$ cat src/rtl/rvc_asap_cr_mem_if.sv
`default_nettype none
// ============================================================================
//  Module   : rvc_asap_cr_mem_if
//  Purpose  : Core data-port bus toward the CR region responder. The core
//             side drives address/data/strobes; the responder returns q.
//  Revision : 1.0 - initial release
// ============================================================================
interface rvc_asap_cr_mem_if;
  logic [31:0] address;
  logic [31:0] data_in;
  logic        wr_en;
  logic        rd_en;
  logic [3:0]  byte_en;
  logic [31:0] q;

  modport master (
    output address,
    output data_in,
    output wr_en,
    output rd_en,
    output byte_en,
    input  q
  );

  modport slave (
    input  address,
    input  data_in,
    input  wr_en,
    input  rd_en,
    input  byte_en,
    output q
  );
endinterface
`default_nettype wire

$ cat src/rtl/rvc_asap_cr_mem.sv
`default_nettype none
// ============================================================================
//  Module   : rvc_asap_cr_mem
//  Purpose  : Control-register responder for the CR window. Holds the
//             seven-segment, LED and VGA cursor registers, and presents
//             synchronized switches and synchronized + debounced buttons
//             to core loads.
//  Revision : 1.0 - initial release
// ============================================================================
module rvc_asap_cr_mem #(
  parameter logic [31:0] CR_BASE         = 32'h0000_7000,
  parameter int          SYNC_STAGES     = 2,
  parameter int          DEBOUNCE_CYCLES = 50000
) (
  input  wire logic        clk_i,
  input  wire logic        rst_i,
  rvc_asap_cr_mem_if.slave cr_bus,
  input  wire logic        button_0_i,
  input  wire logic        button_1_i,
  input  wire logic [9:0]  switch_i,
  output logic [7:0]       seg7_0_o,
  output logic [7:0]       seg7_1_o,
  output logic [7:0]       seg7_2_o,
  output logic [7:0]       seg7_3_o,
  output logic [7:0]       seg7_4_o,
  output logic [7:0]       seg7_5_o,
  output logic [9:0]       led_o,
  output logic [31:0]      cursor_h_o,
  output logic [31:0]      cursor_v_o
);

  // Word indices within the CR window
  localparam logic [9:0] W_SEG7_5 = 10'd5;
  localparam logic [9:0] W_LED    = 10'd6;
  localparam logic [9:0] W_BTN0   = 10'd7;
  localparam logic [9:0] W_BTN1   = 10'd8;
  localparam logic [9:0] W_SWITCH = 10'd9;
  localparam logic [9:0] W_CUR_H  = 10'd10;
  localparam logic [9:0] W_CUR_V  = 10'd11;

  // Raw board input vector layout: {switch[9:0], button_1, button_0}
  localparam int IN_W = 12;

  localparam int                CNT_W   = $clog2(DEBOUNCE_CYCLES);
  localparam logic [CNT_W-1:0]  CNT_MAX = CNT_W'(DEBOUNCE_CYCLES - 1);

  typedef enum logic {
    ST_STABLE   = 1'b0,
    ST_COUNTING = 1'b1
  } deb_state_e;

  // --------------------------------------------------------------------------
  // Address decode
  // --------------------------------------------------------------------------
  logic [31:0] offset;
  logic        hit;
  logic [9:0]  word_idx;
  logic        wr_hit;
  logic        unused_ok;

  assign offset    = cr_bus.address - CR_BASE;
  assign hit       = (cr_bus.address >= CR_BASE) &&
                     (cr_bus.address <= (CR_BASE + 32'h0000_0FFF));
  assign word_idx  = offset[11:2];
  assign wr_hit    = cr_bus.wr_en & hit;
  // Byte offset within a word and bits above the window play no part in decode
  assign unused_ok = ^{offset[31:12], offset[1:0]};

  // --------------------------------------------------------------------------
  // RW registers
  // --------------------------------------------------------------------------
  logic [7:0]  seg7_q [6];
  logic [9:0]  led_q;
  logic [31:0] cur_h_q;
  logic [31:0] cur_v_q;

  // Byte-lane writes into RW registers; only implemented bits are stored
  always_ff @(posedge clk_i) begin
    if (rst_i) begin
      for (int i = 0; i < 6; i++) seg7_q[i] <= '0;
      led_q   <= '0;
      cur_h_q <= '0;
      cur_v_q <= '0;
    end else if (wr_hit) begin
      for (int i = 0; i < 6; i++) begin
        if ((word_idx == 10'(i)) && cr_bus.byte_en[0]) seg7_q[i] <= cr_bus.data_in[7:0];
      end
      if (word_idx == W_LED) begin
        if (cr_bus.byte_en[0]) led_q[7:0] <= cr_bus.data_in[7:0];
        if (cr_bus.byte_en[1]) led_q[9:8] <= cr_bus.data_in[9:8];
      end
      for (int b = 0; b < 4; b++) begin
        if ((word_idx == W_CUR_H) && cr_bus.byte_en[b]) cur_h_q[8*b +: 8] <= cr_bus.data_in[8*b +: 8];
        if ((word_idx == W_CUR_V) && cr_bus.byte_en[b]) cur_v_q[8*b +: 8] <= cr_bus.data_in[8*b +: 8];
      end
    end
  end

  assign seg7_0_o   = seg7_q[0];
  assign seg7_1_o   = seg7_q[1];
  assign seg7_2_o   = seg7_q[2];
  assign seg7_3_o   = seg7_q[3];
  assign seg7_4_o   = seg7_q[4];
  assign seg7_5_o   = seg7_q[5];
  assign led_o      = led_q;
  assign cursor_h_o = cur_h_q;
  assign cursor_v_o = cur_v_q;

  // --------------------------------------------------------------------------
  // Board input synchronizers
  // --------------------------------------------------------------------------
  logic [IN_W-1:0] sync_q [SYNC_STAGES];
  logic [IN_W-1:0] sync_last;

  // Shift raw asynchronous levels through the synchronizer chain
  always_ff @(posedge clk_i) begin
    if (rst_i) begin
      for (int s = 0; s < SYNC_STAGES; s++) sync_q[s] <= '0;
    end else begin
      sync_q[0] <= {switch_i, button_1_i, button_0_i};
      for (int s = 1; s < SYNC_STAGES; s++) sync_q[s] <= sync_q[s-1];
    end
  end

  assign sync_last = sync_q[SYNC_STAGES-1];

  // --------------------------------------------------------------------------
  // Button debouncers: a change is accepted only after it has been held for
  // DEBOUNCE_CYCLES consecutive cycles; any return to the accepted level
  // before that discards the partial count.
  // --------------------------------------------------------------------------
  logic [1:0] deb;

  for (genvar b = 0; b < 2; b++) begin : g_deb
    deb_state_e       state_q;
    logic [CNT_W-1:0] cnt_q;
    logic             deb_q;

    // Per-button debounce FSM with its stability counter
    always_ff @(posedge clk_i) begin
      if (rst_i) begin
        state_q <= ST_STABLE;
        cnt_q   <= '0;
        deb_q   <= 1'b0;
      end else begin
        case (state_q)
          ST_STABLE: begin
            cnt_q <= '0;
            if (sync_last[b] != deb_q) state_q <= ST_COUNTING;
          end
          ST_COUNTING: begin
            if (sync_last[b] == deb_q) begin
              cnt_q   <= '0;
              state_q <= ST_STABLE;
            end else if (cnt_q == CNT_MAX) begin
              deb_q   <= sync_last[b];
              cnt_q   <= '0;
              state_q <= ST_STABLE;
            end else begin
              cnt_q <= cnt_q + 1'b1;
            end
          end
          default: begin
            cnt_q   <= '0;
            state_q <= ST_STABLE;
          end
        endcase
      end
    end

    assign deb[b] = deb_q;
  end

  // --------------------------------------------------------------------------
  // Load path
  // --------------------------------------------------------------------------
  logic [31:0] rd_data_d;
  logic [31:0] q_q;

  // Select the addressed register, zero-extended; unmapped or no-hit reads zero
  always_comb begin
    rd_data_d = '0;
    if (hit) begin
      if (word_idx <= W_SEG7_5) begin
        rd_data_d = {24'h0, seg7_q[word_idx[2:0]]};
      end else begin
        case (word_idx)
          W_LED:    rd_data_d = {22'h0, led_q};
          W_BTN0:   rd_data_d = {31'h0, deb[0]};
          W_BTN1:   rd_data_d = {31'h0, deb[1]};
          W_SWITCH: rd_data_d = {22'h0, sync_last[IN_W-1:2]};
          W_CUR_H:  rd_data_d = cur_h_q;
          W_CUR_V:  rd_data_d = cur_v_q;
          default:  rd_data_d = '0;
        endcase
      end
    end
  end

  // Capture load data on rd_en; hold between loads
  always_ff @(posedge clk_i) begin
    if (rst_i) begin
      q_q <= '0;
    end else if (cr_bus.rd_en) begin
      q_q <= rd_data_d;
    end
  end

  assign cr_bus.q = q_q;

endmodule
`default_nettype wire
$ cat src/flat_wrapper.sv
// flat-port wrapper written by rule: the top's interface ports become plain ports
module rvc_asap_cr_mem_flat 
#(
  parameter logic [31:0] CR_BASE         = 32'h0000_7000,
  parameter int          SYNC_STAGES     = 2,
  parameter int          DEBOUNCE_CYCLES = 50000
)
  (clk_i, rst_i, button_0_i, button_1_i, switch_i, seg7_0_o, seg7_1_o, seg7_2_o, seg7_3_o, seg7_4_o, seg7_5_o, led_o, cursor_h_o, cursor_v_o, cr_bus_address, cr_bus_data_in, cr_bus_wr_en, cr_bus_rd_en, cr_bus_byte_en, cr_bus_q);
  rvc_asap_cr_mem_if cr_bus_i ();
  input  wire logic clk_i;
  input  wire logic rst_i;
  input  wire logic button_0_i;
  input  wire logic button_1_i;
  input  wire logic [9:0] switch_i;
  output logic [7:0] seg7_0_o;
  output logic [7:0] seg7_1_o;
  output logic [7:0] seg7_2_o;
  output logic [7:0] seg7_3_o;
  output logic [7:0] seg7_4_o;
  output logic [7:0] seg7_5_o;
  output logic [9:0] led_o;
  output logic [31:0] cursor_h_o;
  output logic [31:0] cursor_v_o;
  input wire logic [$bits(cr_bus_i.address)-1:0] cr_bus_address;
  input wire logic [$bits(cr_bus_i.data_in)-1:0] cr_bus_data_in;
  input wire logic [$bits(cr_bus_i.wr_en)-1:0] cr_bus_wr_en;
  input wire logic [$bits(cr_bus_i.rd_en)-1:0] cr_bus_rd_en;
  input wire logic [$bits(cr_bus_i.byte_en)-1:0] cr_bus_byte_en;
  output wire logic [$bits(cr_bus_i.q)-1:0] cr_bus_q;
  assign cr_bus_i.address = cr_bus_address;
  assign cr_bus_i.data_in = cr_bus_data_in;
  assign cr_bus_i.wr_en = cr_bus_wr_en;
  assign cr_bus_i.rd_en = cr_bus_rd_en;
  assign cr_bus_i.byte_en = cr_bus_byte_en;
  assign cr_bus_q = cr_bus_i.q;
  rvc_asap_cr_mem #(.CR_BASE(CR_BASE), .SYNC_STAGES(SYNC_STAGES), .DEBOUNCE_CYCLES(DEBOUNCE_CYCLES)) u_core (.clk_i(clk_i), .rst_i(rst_i), .cr_bus(cr_bus_i), .button_0_i(button_0_i), .button_1_i(button_1_i), .switch_i(switch_i), .seg7_0_o(seg7_0_o), .seg7_1_o(seg7_1_o), .seg7_2_o(seg7_2_o), .seg7_3_o(seg7_3_o), .seg7_4_o(seg7_4_o), .seg7_5_o(seg7_5_o), .led_o(led_o), .cursor_h_o(cursor_h_o), .cursor_v_o(cursor_v_o));
endmodule
$ cat config.mk
export PLATFORM = asap7
export DESIGN_NAME = rvc_asap_cr_mem_flat
export DESIGN_NICKNAME = d
export VERILOG_FILES = /design/src/rtl/rvc_asap_cr_mem_if.sv /design/src/rtl/rvc_asap_cr_mem.sv /design/src/flat_wrapper.sv
export SDC_FILE = /design/constraint.sdc
export NUM_CORES = 1
export LEC_CHECK = 0
export ABC_AREA = 1
export BUFFER_PORTS_ARGS = -buffer_cell BUFx2_ASAP7_75t_R
export CAP_MARGIN = 5
export CORE_MARGIN = 1.5
export CORE_UTILIZATION = 45
export CORNER = BC
export CTS_BUF_LIST = BUFx2_ASAP7_75t_R BUFx4_ASAP7_75t_R BUFx8_ASAP7_75t_R
export DETAILED_ROUTE_END_ITERATION = 10
export HOLD_SLACK_MARGIN = 15.0
export PLACE_DENSITY = 0.68
export SLEW_MARGIN = 30
export SYNTH_ARGS = -nofsm -noshare
export SYNTH_HDL_FRONTEND = slang
export SYNTH_SLANG_ARGS = --single-unit
export TNS_END_PERCENT = 30
$ cat constraint.sdc
# times in ps, capacitances in fF
create_clock -name clk_i -period 330 [get_ports clk_i]
set_input_delay 0 -clock clk_i [delete_from_list [all_inputs] [get_ports clk_i]]
set_output_delay 0 -clock clk_i [all_outputs]
set_load 2 [all_outputs]
==> flow_results.xml, run 1 <==
<?xml version="1.0" encoding="UTF-8"?>
<metrics>
  <group name="yosys">
    <metric name="synthDominantCellAreaShare" unit="%">35.8</metric>
    <metric name="netlist.top_cell.by_area" unit="">DFFHQNx1</metric>
    <metric name="avgSynthCellArea" unit="um^2">0.131</metric>
    <metric name="synthCells" unit="">1331</metric>
    <metric name="ys_seq_elements" unit="">214</metric>
    <metric name="syn-num-nets" unit="">1415</metric>
    <metric name="post_synth_main_area_contributors" unit="">DFFHQNx1 (36%), NAND3x1 (13%), OAI21x1 (9.4%)</metric>
    <metric name="synth.yosys.warnings" unit="">3</metric>
    <metric name="synthDistinctLibCells" unit="">33</metric>
    <metric name="netlist_area" unit="um^2">175</metric>
    <metric name="ys_seq_area_share" unit="%">35.8</metric>
  </group>
  <group name="finish">
    <metric name="final-instance-count-excl-fill" unit="">2149</metric>
    <metric name="layout.filler_cells" unit="">1989</metric>
    <metric name="area.growth.synth_to_final" unit="%">32.9</metric>
    <metric name="finish.instance_area" unit="um^2">232</metric>
    <metric name="antenna_diode_instance_count" unit="">0</metric>
    <metric name="finish.net_count" unit="">2070</metric>
    <metric name="share_of_post_route_cells_with_drive_strength_above_1" unit="%">45.1</metric>
  </group>
  <group name="grt">
    <metric name="grt-ovfl-total" unit="">0</metric>
    <metric name="globalRouteTotalUtil" unit="%">10.4</metric>
    <metric name="number_of_global_route_vias_before_repair" unit="">12900</metric>
    <metric name="maximum_number_of_pins_on_one_net_before_global_route_repair" unit="">86</metric>
    <metric name="grt_pass1_wl" unit="um">6890</metric>
  </group>
  <group name="clock_tree">
    <metric name="clock_root_cell" unit="">BUFx4</metric>
    <metric name="worstSkewPairLatency" unit="ps">74</metric>
    <metric name="clock_tree_from_tritoncts" unit="">built</metric>
    <metric name="postCtsSetupRepairBufs" unit="">0</metric>
    <metric name="number_of_levels_the_h_tree_was_split_into" unit="">1</metric>
    <metric name="cts.sinks" unit="">214</metric>
    <metric name="cts.reportedPaths.clkPinSlew" unit="ps">12</metric>
    <metric name="cts-resized-gates" unit="">0</metric>
    <metric name="clockBufferDepth" unit="">3</metric>
    <metric name="tritoncts.num_buffers" unit="">27</metric>
    <metric name="post_cts_hold_buffer_count" unit="">343</metric>
  </group>
  <group name="timing">
    <metric name="timing.slew.headroom" unit="%">49.5</metric>
    <metric name="setup_tns" unit="ps">0</metric>
    <metric name="post-route-min-period" unit="ps">232</metric>
    <metric name="grt_setup_unrepaired" unit="">false</metric>
    <metric name="finalSetupViolCount" unit="">0</metric>
    <metric name="final.period_utilization" unit="%">70.3</metric>
    <metric name="hold-worst-slack" unit="ps">17.1</metric>
    <metric name="maxSlewViolCount" unit="">0</metric>
    <metric name="max_slew.worst_pin.slew" unit="ps">162</metric>
    <metric name="fmax" unit="GHz">4.31</metric>
    <metric name="finalHoldViolCount" unit="">0</metric>
    <metric name="fin_skew" unit="ps">4.96</metric>
    <metric name="final_critical_path_setup_slack" unit="ps">97.9</metric>
  </group>
  <group name="place">
    <metric name="port_buffers" unit="">235</metric>
    <metric name="pre_cts_slack" unit="ps">70.3</metric>
    <metric name="placed_cells" unit="">1652</metric>
    <metric name="dp_hpwl" unit="um">3110</metric>
    <metric name="post_dp_area" unit="um^2">192</metric>
    <metric name="place_congestion" unit="">0.552</metric>
  </group>
  <group name="power_and_ir_drop">
    <metric name="peakVddDrop" unit="V">0.00310</metric>
    <metric name="total_switching_power" unit="uW">481</metric>
    <metric name="power.clock.fraction" unit="%">43.3</metric>
    <metric name="swShare" unit="%">22.9</metric>
    <metric name="power_report.internal_total" unit="uW">1620</metric>
    <metric name="combPwrFrac" unit="%">9.8</metric>
    <metric name="pwr_density_cell" unit="nW/um^2">9070</metric>
    <metric name="seq_power_share" unit="%">47.0</metric>
    <metric name="power_leakage" unit="uW">0.150</metric>
  </group>
  <group name="setup_path">
    <metric name="worst-endpoint-arrival" unit="ps">291</metric>
    <metric name="criticalPathCategory" unit="">flip-flop to flip-flop</metric>
    <metric name="timing.critical_path.slowest_cell_delay" unit="ps">45</metric>
    <metric name="worst_path_cell_chain" unit="">NOR2x1 &gt; NAND3x1 &gt; NOR3x1 &gt; NAND3x1 &gt; NOR2x1 &gt; AO21x1 &gt; AOI21x1</metric>
    <metric name="worst_r2r_startpoint" unit="">u_core.g_deb[0].cnt_q[0]</metric>
    <metric name="critical_path.top_delay_family" unit="">simple AND/OR/NAND/NOR gates</metric>
    <metric name="path_max_fanout" unit="">8</metric>
    <metric name="timing.critical_path.depth" unit="">7</metric>
    <metric name="timing.critical_path.from" unit="">u_core.g_deb[0].cnt_q[0]</metric>
    <metric name="critical_path_buf_inv_count" unit="">0</metric>
    <metric name="worstSetupEndpointType" unit="">flip-flop</metric>
    <metric name="cp_slowest_cell" unit="">DFFHQNx1</metric>
    <metric name="worstReg2RegEnd" unit="">u_core.g_deb[0].cnt_q[15]</metric>
    <metric name="critPathCapture" unit="">u_core.g_deb[0].cnt_q[15]</metric>
    <metric name="crit_path_start_kind" unit="">flip-flop</metric>
    <metric name="r2r_setup_slack" unit="ps">98</metric>
    <metric name="ff2ff_path_depth" unit="">7</metric>
    <metric name="cp.required" unit="ps">389</metric>
  </group>
  <group name="routing">
    <metric name="detailroute.via_count" unit="">14100</metric>
    <metric name="first_iter_violations" unit="">205</metric>
    <metric name="ant_nets" unit="">0</metric>
    <metric name="wl_per_cell" unit="um">2.13</metric>
    <metric name="drc_markers" unit="">0</metric>
    <metric name="drt-vias-per-instance" unit="">6.54</metric>
    <metric name="drt-pass1-iter-count" unit="">4</metric>
    <metric name="routed_wl" unit="um">4570</metric>
  </group>
  <group name="floorplan">
    <metric name="die-width" unit="um">22.7</metric>
    <metric name="num_rows" unit="">72</metric>
    <metric name="initial_standard_cell_utilization_of_the_core" unit="%">45.7</metric>
    <metric name="die_area" unit="um^2">515</metric>
    <metric name="die_height" unit="um">22.7</metric>
    <metric name="core-area" unit="um^2">382</metric>
    <metric name="pin_count" unit="">238</metric>
  </group>
  <group name="min_path">
    <metric name="hold_start" unit="">cr_bus_data_in[4]</metric>
    <metric name="holdCritPathClass" unit="">input port to flip-flop</metric>
  </group>
  <group name="flow_run">
    <metric name="max-cap-violations" unit="">0</metric>
  </group>
  <group name="status">
    <metric name="outcome" unit="">complete, no violations</metric>
  </group>
</metrics>
[how the worst min path moves through the flow]
stage	slack, ps	cells after the start	to
3_5_place_dp	14	2	u_core.sync_q[0][7]
6_report	17	7	u_core.seg7_q[5][4]
3_3_place_gp	14	2	u_core.sync_q[0][4]
5_1_grt	16	7	u_core.seg7_q[5][4]
2_1_floorplan	2	1	u_core.sync_q[0][0]
4_1_cts	-33	3	u_core.seg7_q[1][4]
[cell usage after synthesis]
library cell,n
AND2x2,68
AND3x1,26
AND4x1,5
AND5x1,1
AO21x1,25
AO221x1,6
AO22x1,11
AOI211x1,1
AOI21x1,129
AOI22x1,20
BUFx2,51
BUFx3,21
BUFx4f,2
BUFx6f,6
DFFHQNx1,214
INVx1,225
INVx2,4
INVx3,3
INVx4,1
NAND2x1,85
NAND2x2,16
NAND3x1,139
NAND3x2,1
NOR2x1,66
NOR2x2,10
NOR3x1,6
NOR3x2,8
OA21x2,32
OAI21x1,140
OR2x2,2
OR4x1,3
XNOR2x2,1
XOR2x2,3
[registers in the layout, indices dropped and copies added, names as in the netlist]
register	count
u_core.g_deb.cnt_q	32
u_core.g_deb.deb_q	2
u_core.led_o	10
u_core.cursor_h_o	32
u_core.cursor_v_o	32
u_core.seg7_q	48
u_core.cr_bus.q	32
u_core.sync_q	24
u_core.g_deb.state_q	2
[worst reg2reg max path, delay by kind of cell, from the launching register on]
| family | cells | stage delay (ps) |
|---|---|---|
| DFF | 1 | 45 |
| and+or+nand+nor | 5 | 138 |
| AOI/OAI and AO/OA | 2 | 36 |
[cells in the final DEF (no fill, tap or decap), types with 2 or more instances in the layout]
| master | Yosys | routed |
|---|---|---|
| INVx3 | 3 | 4 |
| INVx2 | 4 | 6 |
| XOR2x2 | 3 | 3 |
| BUFx2 | 51 | 689 |
| OA21x2 | 32 | 32 |
| NOR3x1 | 6 | 5 |
| AND2x2 | 68 | 68 |
| AOI21x1 | 129 | 129 |
| BUFx6f | 6 | 7 |
| NAND2x1 | 85 | 85 |
| AO221x1 | 6 | 6 |
| NAND2x2 | 16 | 16 |
| BUFx4 | 0 | 4 |
| NOR2x2 | 10 | 10 |
| DFFHQNx1 | 214 | 214 |
| AOI22x1 | 20 | 20 |
| AND3x1 | 26 | 26 |
| AND4x1 | 5 | 5 |
| OAI21x1 | 140 | 140 |
| INVx1 | 225 | 224 |
| BUFx8 | 0 | 36 |
| OR4x1 | 3 | 3 |
| NOR3x2 | 8 | 9 |
| OR2x2 | 2 | 2 |
| NAND3x1 | 139 | 139 |
| BUFx3 | 21 | 15 |
| NOR2x1 | 66 | 66 |
| AO22x1 | 11 | 11 |
| AO21x1 | 25 | 25 |
[area by class of cell]
cell class	instances	area (um^2)	share of cell area, %
inverter	233	10.4	4.48
tap	144	4.20	1.81
clock buffer	46	7.12	3.07
timing repair buffer	706	52.5	22.6
sequential	214	62.4	26.9
multi-input combinational	804	95.2	41.1
clock inverter	2	0.131	0.0566
[metal layers]
| metal | track usage (%) | wire, um | vias up |
|---|---|---|---|
| M2 | 23.0 | 1670 | 7573 |
| M6 | 0 | 0 | 0 |
| M4 | 2.87 | 399 | 165 |
| M1 | - | - | 5604 |
| M3 | 22.3 | 2340 | 719 |
| M7 | 0 | 0 | - |
| M5 | 2.16 | 166 | 0 |
[power by group through the flow]
stage	registers (uW)	logic [uW]	clock network, uW
CTS	989	181	918
global placement	1020	122	0
global route	988	213	952
floorplan	1020	84.5	0
finish	988	205	911
detailed placement	1020	123	0
[kinds of logic after synthesis]
kind of cell / after synthesis / share of synthesized area (%)
AO/OA/AOI/OAI: 364 / 24.2
XOR/XNOR: 4 / 0.368
buffers and inverters: 313 / 9.77
flip-flops: 214 / 35.8
AND/OR/NAND/NOR: 436 / 29.9
[stage by stage]
stage / total power (uW) / utilization (%)
6_report: 2100 / 60.7
5_1_grt: 2150 / 60.7
4_1_cts: 2090 / 58.6
3_5_place_dp: 1140 / 50.2
3_3_place_gp: 1140 / 50.2
2_1_floorplan: 1100 / -
No activity file was read; power rests on OpenSTA's default activity.
==> inputs of run 2 (changes only) <==
ABC_AREA = 0   (was 1)
PLACE_DENSITY = 0.69   (was 0.68)
clock period = 220 ps   (was 330 ps; I/O delays follow)
==> flow_results.xml, run 2 <==
<?xml version="1.0" encoding="UTF-8"?>
<metrics>
  <group name="status">
    <metric name="outcome" unit="">complete, no violations</metric>
  </group>
  <group name="clock_tree">
    <metric name="number_of_levels_the_h_tree_was_split_into" unit="">1</metric>
    <metric name="clock_root_cell" unit="">BUFx4</metric>
    <metric name="worstSkewPairLatency" unit="ps">73</metric>
    <metric name="postCtsSetupRepairBufs" unit="">0</metric>
    <metric name="post_cts_hold_buffer_count" unit="">305</metric>
    <metric name="cts.reportedPaths.clkPinSlew" unit="ps">13</metric>
    <metric name="cts-resized-gates" unit="">0</metric>
    <metric name="tritoncts.num_buffers" unit="">25</metric>
    <metric name="cts.sinks" unit="">214</metric>
    <metric name="clockBufferDepth" unit="">3</metric>
    <metric name="clock_tree_from_tritoncts" unit="">built</metric>
  </group>
  <group name="floorplan">
    <metric name="initial_standard_cell_utilization_of_the_core" unit="%">45.5</metric>
    <metric name="pin_count" unit="">238</metric>
    <metric name="die-width" unit="um">21.0</metric>
    <metric name="die_area" unit="um^2">439</metric>
    <metric name="core-area" unit="um^2">319</metric>
    <metric name="num_rows" unit="">66</metric>
    <metric name="die_height" unit="um">21.0</metric>
  </group>
  <group name="setup_path">
    <metric name="cp.required" unit="ps">284</metric>
    <metric name="path_max_fanout" unit="">6</metric>
    <metric name="criticalPathCategory" unit="">flip-flop to flip-flop</metric>
    <metric name="timing.critical_path.slowest_cell_delay" unit="ps">45</metric>
    <metric name="cp_slowest_cell" unit="">DFFHQNx1</metric>
    <metric name="worst_path_cell_chain" unit="">OR4x1 &gt; OR4x1 &gt; OR5x1 &gt; XOR2x2 &gt; AND2x2</metric>
    <metric name="worstSetupEndpointType" unit="">flip-flop</metric>
    <metric name="crit_path_start_kind" unit="">flip-flop</metric>
    <metric name="timing.critical_path.mode_cell" unit="">OR4x1</metric>
    <metric name="worst-endpoint-arrival" unit="ps">270</metric>
  </group>
  <group name="timing">
    <metric name="finalSetupViolCount" unit="">0</metric>
    <metric name="setup_tns" unit="ps">0</metric>
    <metric name="finalHoldViolCount" unit="">0</metric>
    <metric name="post-route-min-period" unit="ps">205</metric>
    <metric name="grt_setup_unrepaired" unit="">false</metric>
    <metric name="final_critical_path_setup_slack" unit="ps">14.5</metric>
    <metric name="fmax" unit="GHz">4.87</metric>
    <metric name="maxSlewViolCount" unit="">0</metric>
    <metric name="fin_skew" unit="ps">5.48</metric>
    <metric name="timing.slew.headroom" unit="%">54.1</metric>
    <metric name="final.period_utilization" unit="%">93.4</metric>
    <metric name="max_slew.worst_pin.slew" unit="ps">147</metric>
  </group>
  <group name="power_and_ir_drop">
    <metric name="seq_power_share" unit="%">48.9</metric>
    <metric name="pwr_density_cell" unit="nW/um^2">15100</metric>
    <metric name="swShare" unit="%">22.5</metric>
    <metric name="total_switching_power" unit="uW">682</metric>
    <metric name="power_report.internal_total" unit="uW">2340</metric>
    <metric name="power_leakage" unit="uW">0.134</metric>
    <metric name="combPwrFrac" unit="%">10.0</metric>
    <metric name="peakVddDrop" unit="V">0.00493</metric>
    <metric name="power.clock.fraction" unit="%">41.1</metric>
  </group>
  <group name="routing">
    <metric name="drt-vias-per-instance" unit="">6.99</metric>
    <metric name="routed_wl" unit="um">4290</metric>
    <metric name="ant_nets" unit="">0</metric>
    <metric name="drt-pass1-iter-count" unit="">4</metric>
    <metric name="drc_markers" unit="">0</metric>
    <metric name="first_iter_violations" unit="">280</metric>
    <metric name="detailroute.via_count" unit="">13400</metric>
    <metric name="wl_per_cell" unit="um">2.24</metric>
  </group>
  <group name="place">
    <metric name="place_congestion" unit="">0.591</metric>
    <metric name="dp_hpwl" unit="um">2790</metric>
    <metric name="port_buffers" unit="">235</metric>
    <metric name="pre_cts_slack" unit="ps">2.27</metric>
    <metric name="placed_cells" unit="">1468</metric>
  </group>
  <group name="grt">
    <metric name="number_of_global_route_vias_before_repair" unit="">11800</metric>
    <metric name="maximum_number_of_pins_on_one_net_before_global_route_repair" unit="">49</metric>
    <metric name="grt-ovfl-total" unit="">0</metric>
    <metric name="globalRouteTotalUtil" unit="%">10.8</metric>
    <metric name="grt_pass1_wl" unit="um">6090</metric>
  </group>
  <group name="yosys">
    <metric name="ys_seq_area_share" unit="%">43.0</metric>
    <metric name="netlist.top_cell.by_area" unit="">DFFHQNx1</metric>
    <metric name="netlist_area" unit="um^2">145</metric>
    <metric name="synth.cells.most_frequent" unit="">DFFHQNx1 (214), INVx1 (176), OA211x2 (149)</metric>
    <metric name="ys_seq_elements" unit="">214</metric>
    <metric name="synth-async-reset-ratio" unit="%">0</metric>
    <metric name="post_synth_main_area_contributors" unit="">DFFHQNx1 (43%), OA211x2 (12%), NAND2x1 (7.3%)</metric>
    <metric name="synth.yosys.warnings" unit="">3</metric>
    <metric name="avgSynthCellArea" unit="um^2">0.127</metric>
    <metric name="syn-num-nets" unit="">1223</metric>
    <metric name="yosys_most_used_dff" unit="">DFFHQNx1</metric>
    <metric name="synthDominantCellAreaShare" unit="%">43.0</metric>
    <metric name="synthCells" unit="">1139</metric>
    <metric name="yosys.cell_count.top_type" unit="">DFFHQNx1</metric>
    <metric name="synthDistinctLibCells" unit="">34</metric>
  </group>
  <group name="finish">
    <metric name="layout_common_cells" unit="">BUFx2 (643), DFFHQNx1 (214), INVx1 (175)</metric>
    <metric name="antenna_diode_instance_count" unit="">0</metric>
    <metric name="share_of_post_route_cells_with_drive_strength_above_1" unit="%">55.6</metric>
    <metric name="mostFrequentLayoutCell" unit="">BUFx2</metric>
    <metric name="number_of_flip_flops_in_the_largest_register" unit="">48</metric>
    <metric name="final-instance-count-excl-fill" unit="">1916</metric>
    <metric name="finish.net_count" unit="">1850</metric>
    <metric name="area.growth.synth_to_final" unit="%">37.9</metric>
    <metric name="largest_register" unit="">u_core.seg7_q</metric>
  </group>
  <group name="flow_run">
    <metric name="max-cap-violations" unit="">0</metric>
  </group>
  <group name="min_path">
    <metric name="holdCritPathClass" unit="">input port to flip-flop</metric>
  </group>
</metrics>
run 2: cell count changes after synthesis, sizes merged, moves of 22 or more:
cell / change
NAND3: -140
AO21: +57
AND2: -38
AOI21: -124
OR3: +34
INV: -57
OA211: +149
OAI21: -132
NOR2: -26
OR4: +22
run 2: cells by family after synthesis:
family / Yosys count / synth area share, %
and+or+nand+nor: 348 / 22.1
xor gates and xnor gates: 8 / 0.884
buffers and inverters: 265 / 10.1
DFF: 214 / 43.0
AOI/OAI and AO/OA: 304 / 24.0
run 2: worst max-delay path, delay by kind of cell, from the launching register on:
| family | cells | cell delay, ps |
|---|---|---|
| simple gates | 4 | 125 |
| xor+xnor | 1 | 27 |
| flops | 1 | 45 |
run 2: routing by layer:
metal | wire length, um | GRT usage, % | vias up
M7 | 0 | 0 | -
M1 | - | - | 5126
M3 | 2100 | 22.1 | 945
M6 | 0 | 0 | 0
M2 | 1500 | 24.5 | 7152
M5 | 158 | 2.67 | 0
M4 | 527 | 2.99 | 173
run 2: cell type report:
class / instances / area (um^2)
clock buffer: 39 / 6.09
clock inverter: 6 / 0.394
fill: 1502 / 119
inverter: 176 / 7.71
multi-input combinational: 660 / 68.2
sequential: 214 / 62.4
tap: 132 / 3.85
timing repair buffer: 689 / 51.7
run 2: power groups by stage:
| stage | clock [uW] | combinational, uW | sequential, uW |
|---|---|---|---|
| finish | 1240 | 301 | 1480 |
| global placement | 0 | 168 | 1530 |
| detailed placement | 0 | 169 | 1530 |
| floorplan | 0 | 117 | 1530 |
| CTS | 1250 | 262 | 1480 |
| global route | 1300 | 312 | 1480 |
run 2: path summary, 6_finish.rpt:
kind,from,to,slack (ps),depth (start not counted)
max,u_core.g_deb[1].cnt_q[6],u_core.g_deb[1].cnt_q[15],15,5
max reg2reg,u_core.g_deb[1].cnt_q[6],u_core.g_deb[1].cnt_q[15],15,5
min reg2reg,u_core.sync_q[0][5],u_core.sync_q[0][17],30,1
min,cr_bus_data_in[7],u_core.seg7_q[3][7],17,7
run 2: through the flow:
step                      hold WS (ps)  util [%]  total power [uW]  area, um^2
after detailed placement          13.8      51.5              1700         164
after floorplan                   2.15         -              1640         145
after global placement            13.8      51.5              1700         164
final                             16.6      62.7              3030         200
after CTS                        -29.5      60.5              2990         193
after global routing              16.0      62.7              3090         200
==> inputs of run 3 (changes only) <==
CORE_MARGIN = 1   (was 1.5)
clock period = 262 ps   (was 220 ps; I/O delays follow)
==> flow_results.xml, run 3 (same netlist as run 2, synthesis figures left out) <==
<?xml version="1.0" encoding="UTF-8"?>
<metrics>
  <group name="power_and_ir_drop">
    <metric name="pwr_density_cell" unit="nW/um^2">12600</metric>
    <metric name="peakVddDrop" unit="V">0.00416</metric>
    <metric name="power_leakage" unit="uW">0.130</metric>
  </group>
  <group name="setup_path">
    <metric name="timing.critical_path.mode_cell" unit="">BUFx2</metric>
    <metric name="worst_r2r_startpoint" unit="">u_core.g_deb[1].cnt_q[5]</metric>
    <metric name="worstSetupEndpointType" unit="">flip-flop</metric>
    <metric name="timing.critical_path.from" unit="">cr_bus_address[17]</metric>
    <metric name="timing.critical_path.slowest_cell_delay" unit="ps">65</metric>
    <metric name="cp.required" unit="ps">324</metric>
    <metric name="critical_path_buf_inv_count" unit="">7</metric>
    <metric name="crit_path_start_kind" unit="">input port</metric>
    <metric name="cp_slowest_cell" unit="">OR4x1</metric>
    <metric name="critical_path.top_delay_family" unit="">simple AND/OR/NAND/NOR gates</metric>
    <metric name="worst-endpoint-arrival" unit="ps">287</metric>
    <metric name="path_max_fanout" unit="">16</metric>
    <metric name="worst_path_cell_chain" unit="">BUFx2 &gt; BUFx2 &gt; BUFx2 &gt; OR4x1 &gt; BUFx2 &gt; BUFx2 &gt; OR5x2 &gt; BUFx3 &gt; OR4x1 &gt; NAND2x1 &gt; OA211x2 &gt; BUFx2</metric>
    <metric name="criticalPathCategory" unit="">input port to flip-flop</metric>
  </group>
  <group name="timing">
    <metric name="finalSetupViolCount" unit="">0</metric>
    <metric name="post-route-min-period" unit="ps">226</metric>
    <metric name="fin_skew" unit="ps">4.64</metric>
    <metric name="timing.slew.headroom" unit="%">58.5</metric>
    <metric name="final.period_utilization" unit="%">86.2</metric>
    <metric name="finalHoldViolCount" unit="">0</metric>
    <metric name="maxSlewViolCount" unit="">0</metric>
    <metric name="fmax" unit="GHz">4.43</metric>
    <metric name="max_slew.worst_pin.slew" unit="ps">133</metric>
    <metric name="setup_tns" unit="ps">0</metric>
    <metric name="grt_setup_unrepaired" unit="">false</metric>
  </group>
  <group name="clock_tree">
    <metric name="tritoncts.num_buffers" unit="">25</metric>
    <metric name="clock_root_cell" unit="">BUFx4</metric>
    <metric name="number_of_levels_the_h_tree_was_split_into" unit="">1</metric>
    <metric name="clockBufferDepth" unit="">3</metric>
    <metric name="cts.sinks" unit="">214</metric>
    <metric name="clock_tree_from_tritoncts" unit="">built</metric>
    <metric name="cts-resized-gates" unit="">0</metric>
    <metric name="worstSkewPairLatency" unit="ps">73</metric>
    <metric name="cts.reportedPaths.clkPinSlew" unit="ps">12</metric>
  </group>
  <group name="grt">
    <metric name="globalRouteTotalUtil" unit="%">11.3</metric>
    <metric name="grt_pass1_wl" unit="um">5910</metric>
    <metric name="number_of_global_route_vias_before_repair" unit="">11600</metric>
    <metric name="maximum_number_of_pins_on_one_net_before_global_route_repair" unit="">64</metric>
    <metric name="grt-ovfl-total" unit="">0</metric>
  </group>
  <group name="min_path">
    <metric name="holdCritPathClass" unit="">input port to flip-flop</metric>
    <metric name="hold_start" unit="">cr_bus_data_in[4]</metric>
  </group>
  <group name="finish">
    <metric name="final-instance-count-excl-fill" unit="">1906</metric>
    <metric name="finish.net_count" unit="">1840</metric>
    <metric name="antenna_diode_instance_count" unit="">0</metric>
    <metric name="share_of_post_route_cells_with_drive_strength_above_1" unit="%">55.4</metric>
    <metric name="layout_common_cells" unit="">BUFx2 (665), DFFHQNx1 (214), INVx1 (175)</metric>
    <metric name="largest_register" unit="">u_core.seg7_q</metric>
    <metric name="layout.filler_cells" unit="">1549</metric>
    <metric name="area.growth.synth_to_final" unit="%">36.5</metric>
    <metric name="mostFrequentLayoutCell" unit="">BUFx2</metric>
    <metric name="number_of_flip_flops_in_the_largest_register" unit="">48</metric>
  </group>
  <group name="place">
    <metric name="placed_cells" unit="">1443</metric>
    <metric name="port_buffers" unit="">235</metric>
    <metric name="place_congestion" unit="">0.573</metric>
    <metric name="dp_hpwl" unit="um">2600</metric>
  </group>
  <group name="floorplan">
    <metric name="die_area" unit="um^2">399</metric>
    <metric name="pin_count" unit="">238</metric>
    <metric name="die_height" unit="um">20.0</metric>
    <metric name="initial_standard_cell_utilization_of_the_core" unit="%">45.5</metric>
    <metric name="die-width" unit="um">20.0</metric>
    <metric name="core-area" unit="um^2">319</metric>
    <metric name="num_rows" unit="">66</metric>
  </group>
  <group name="routing">
    <metric name="drt-vias-per-instance" unit="">6.88</metric>
    <metric name="drc_markers" unit="">0</metric>
    <metric name="first_iter_violations" unit="">287</metric>
    <metric name="ant_nets" unit="">0</metric>
    <metric name="wl_per_cell" unit="um">2.17</metric>
    <metric name="routed_wl" unit="um">4130</metric>
    <metric name="detailroute.via_count" unit="">13100</metric>
    <metric name="drt-pass1-iter-count" unit="">4</metric>
  </group>
  <group name="flow_run">
    <metric name="max-cap-violations" unit="">0</metric>
  </group>
  <group name="status">
    <metric name="outcome" unit="">complete, no violations</metric>
  </group>
</metrics>
[run 3: cell types whose count changed in the layout (fill, tap and decap cells not counted)]
cell	previous run	this run
BUFx6f	12	1
BUFx2	643	665
BUFx3	39	25
BUFx8	31	27
INVx3	3	1
INVx2	4	3
[run 3: cell type report]
cell class	count	area, um^2	area share [%]
Timing Repair Buffer	679	49.9	25.2
Sequential cell	214	62.4	31.5
Tap cell	132	3.85	1.94
Inverter	176	7.71	3.89
Clock buffer	42	5.90	2.98
Clock inverter	3	0.190	0.0956
Multi-Input combinational cell	660	68.2	34.4
[run 3: metal layers]
metal  wire, um  vias to the layer above  share of wire, %  global-route usage (%)
M7            0                        -                 0                       0
M6            0                        0                 0                       0
M5          169                        0               4.1                    3.37
M4          477                      176                12                    2.94
M3         2020                      969                49                    22.6
M2         1460                     6861                35                    25.9
M1            -                     5106                 -                       -
[run 3: path summary, 6_finish.rpt]
kind | cells past startpoint | slack [ps] | end
setup / recovery | 12 | 36 | u_core.cursor_v_o[10]
hold / removal | 7 | 17 | u_core.seg7_q[3][4]
setup reg to reg | 5 | 46 | u_core.g_deb[1].cnt_q[15]
hold reg to reg | 1 | 31 | u_core.sync_q[0][17]
[run 3: worst min-delay path: cells and delay by family]
family                 cells  cell delay [ps]
buffers and inverters      6               79
AO/OA/AOI/OAI              1               22
[run 3: per-stage QoR]
stage	cell area, um^2	setup WS [ps]	utilization, %	hold WS (ps)	total power, uW
final	198	36.2	62.0	17.0	2500
after global routing	198	34.7	62.0	15.4	2540
after CTS	190	45.9	59.3	-43.5	2460
after detailed placement	162	21.0	50.6	13.8	1420
after global placement	162	21.3	50.6	13.9	1420
after floorplan	145	50.7	-	2.15	1380
[run 3: what timing repair did]
item,CTS,global route
setup endpoints to repair,0,0
hold buffers,300,118
setup buffers,0,0
hold endpoints to repair,183,115
[run 3: power breakdown]
part | internal [uW] | total (uW) | switching (uW)
Combinational | 138 | 254 | 116
Clock | 554 | 998 | 445
Sequential | 1240 | 1240 | 3.84
Total | 1930 | 2500 | 564
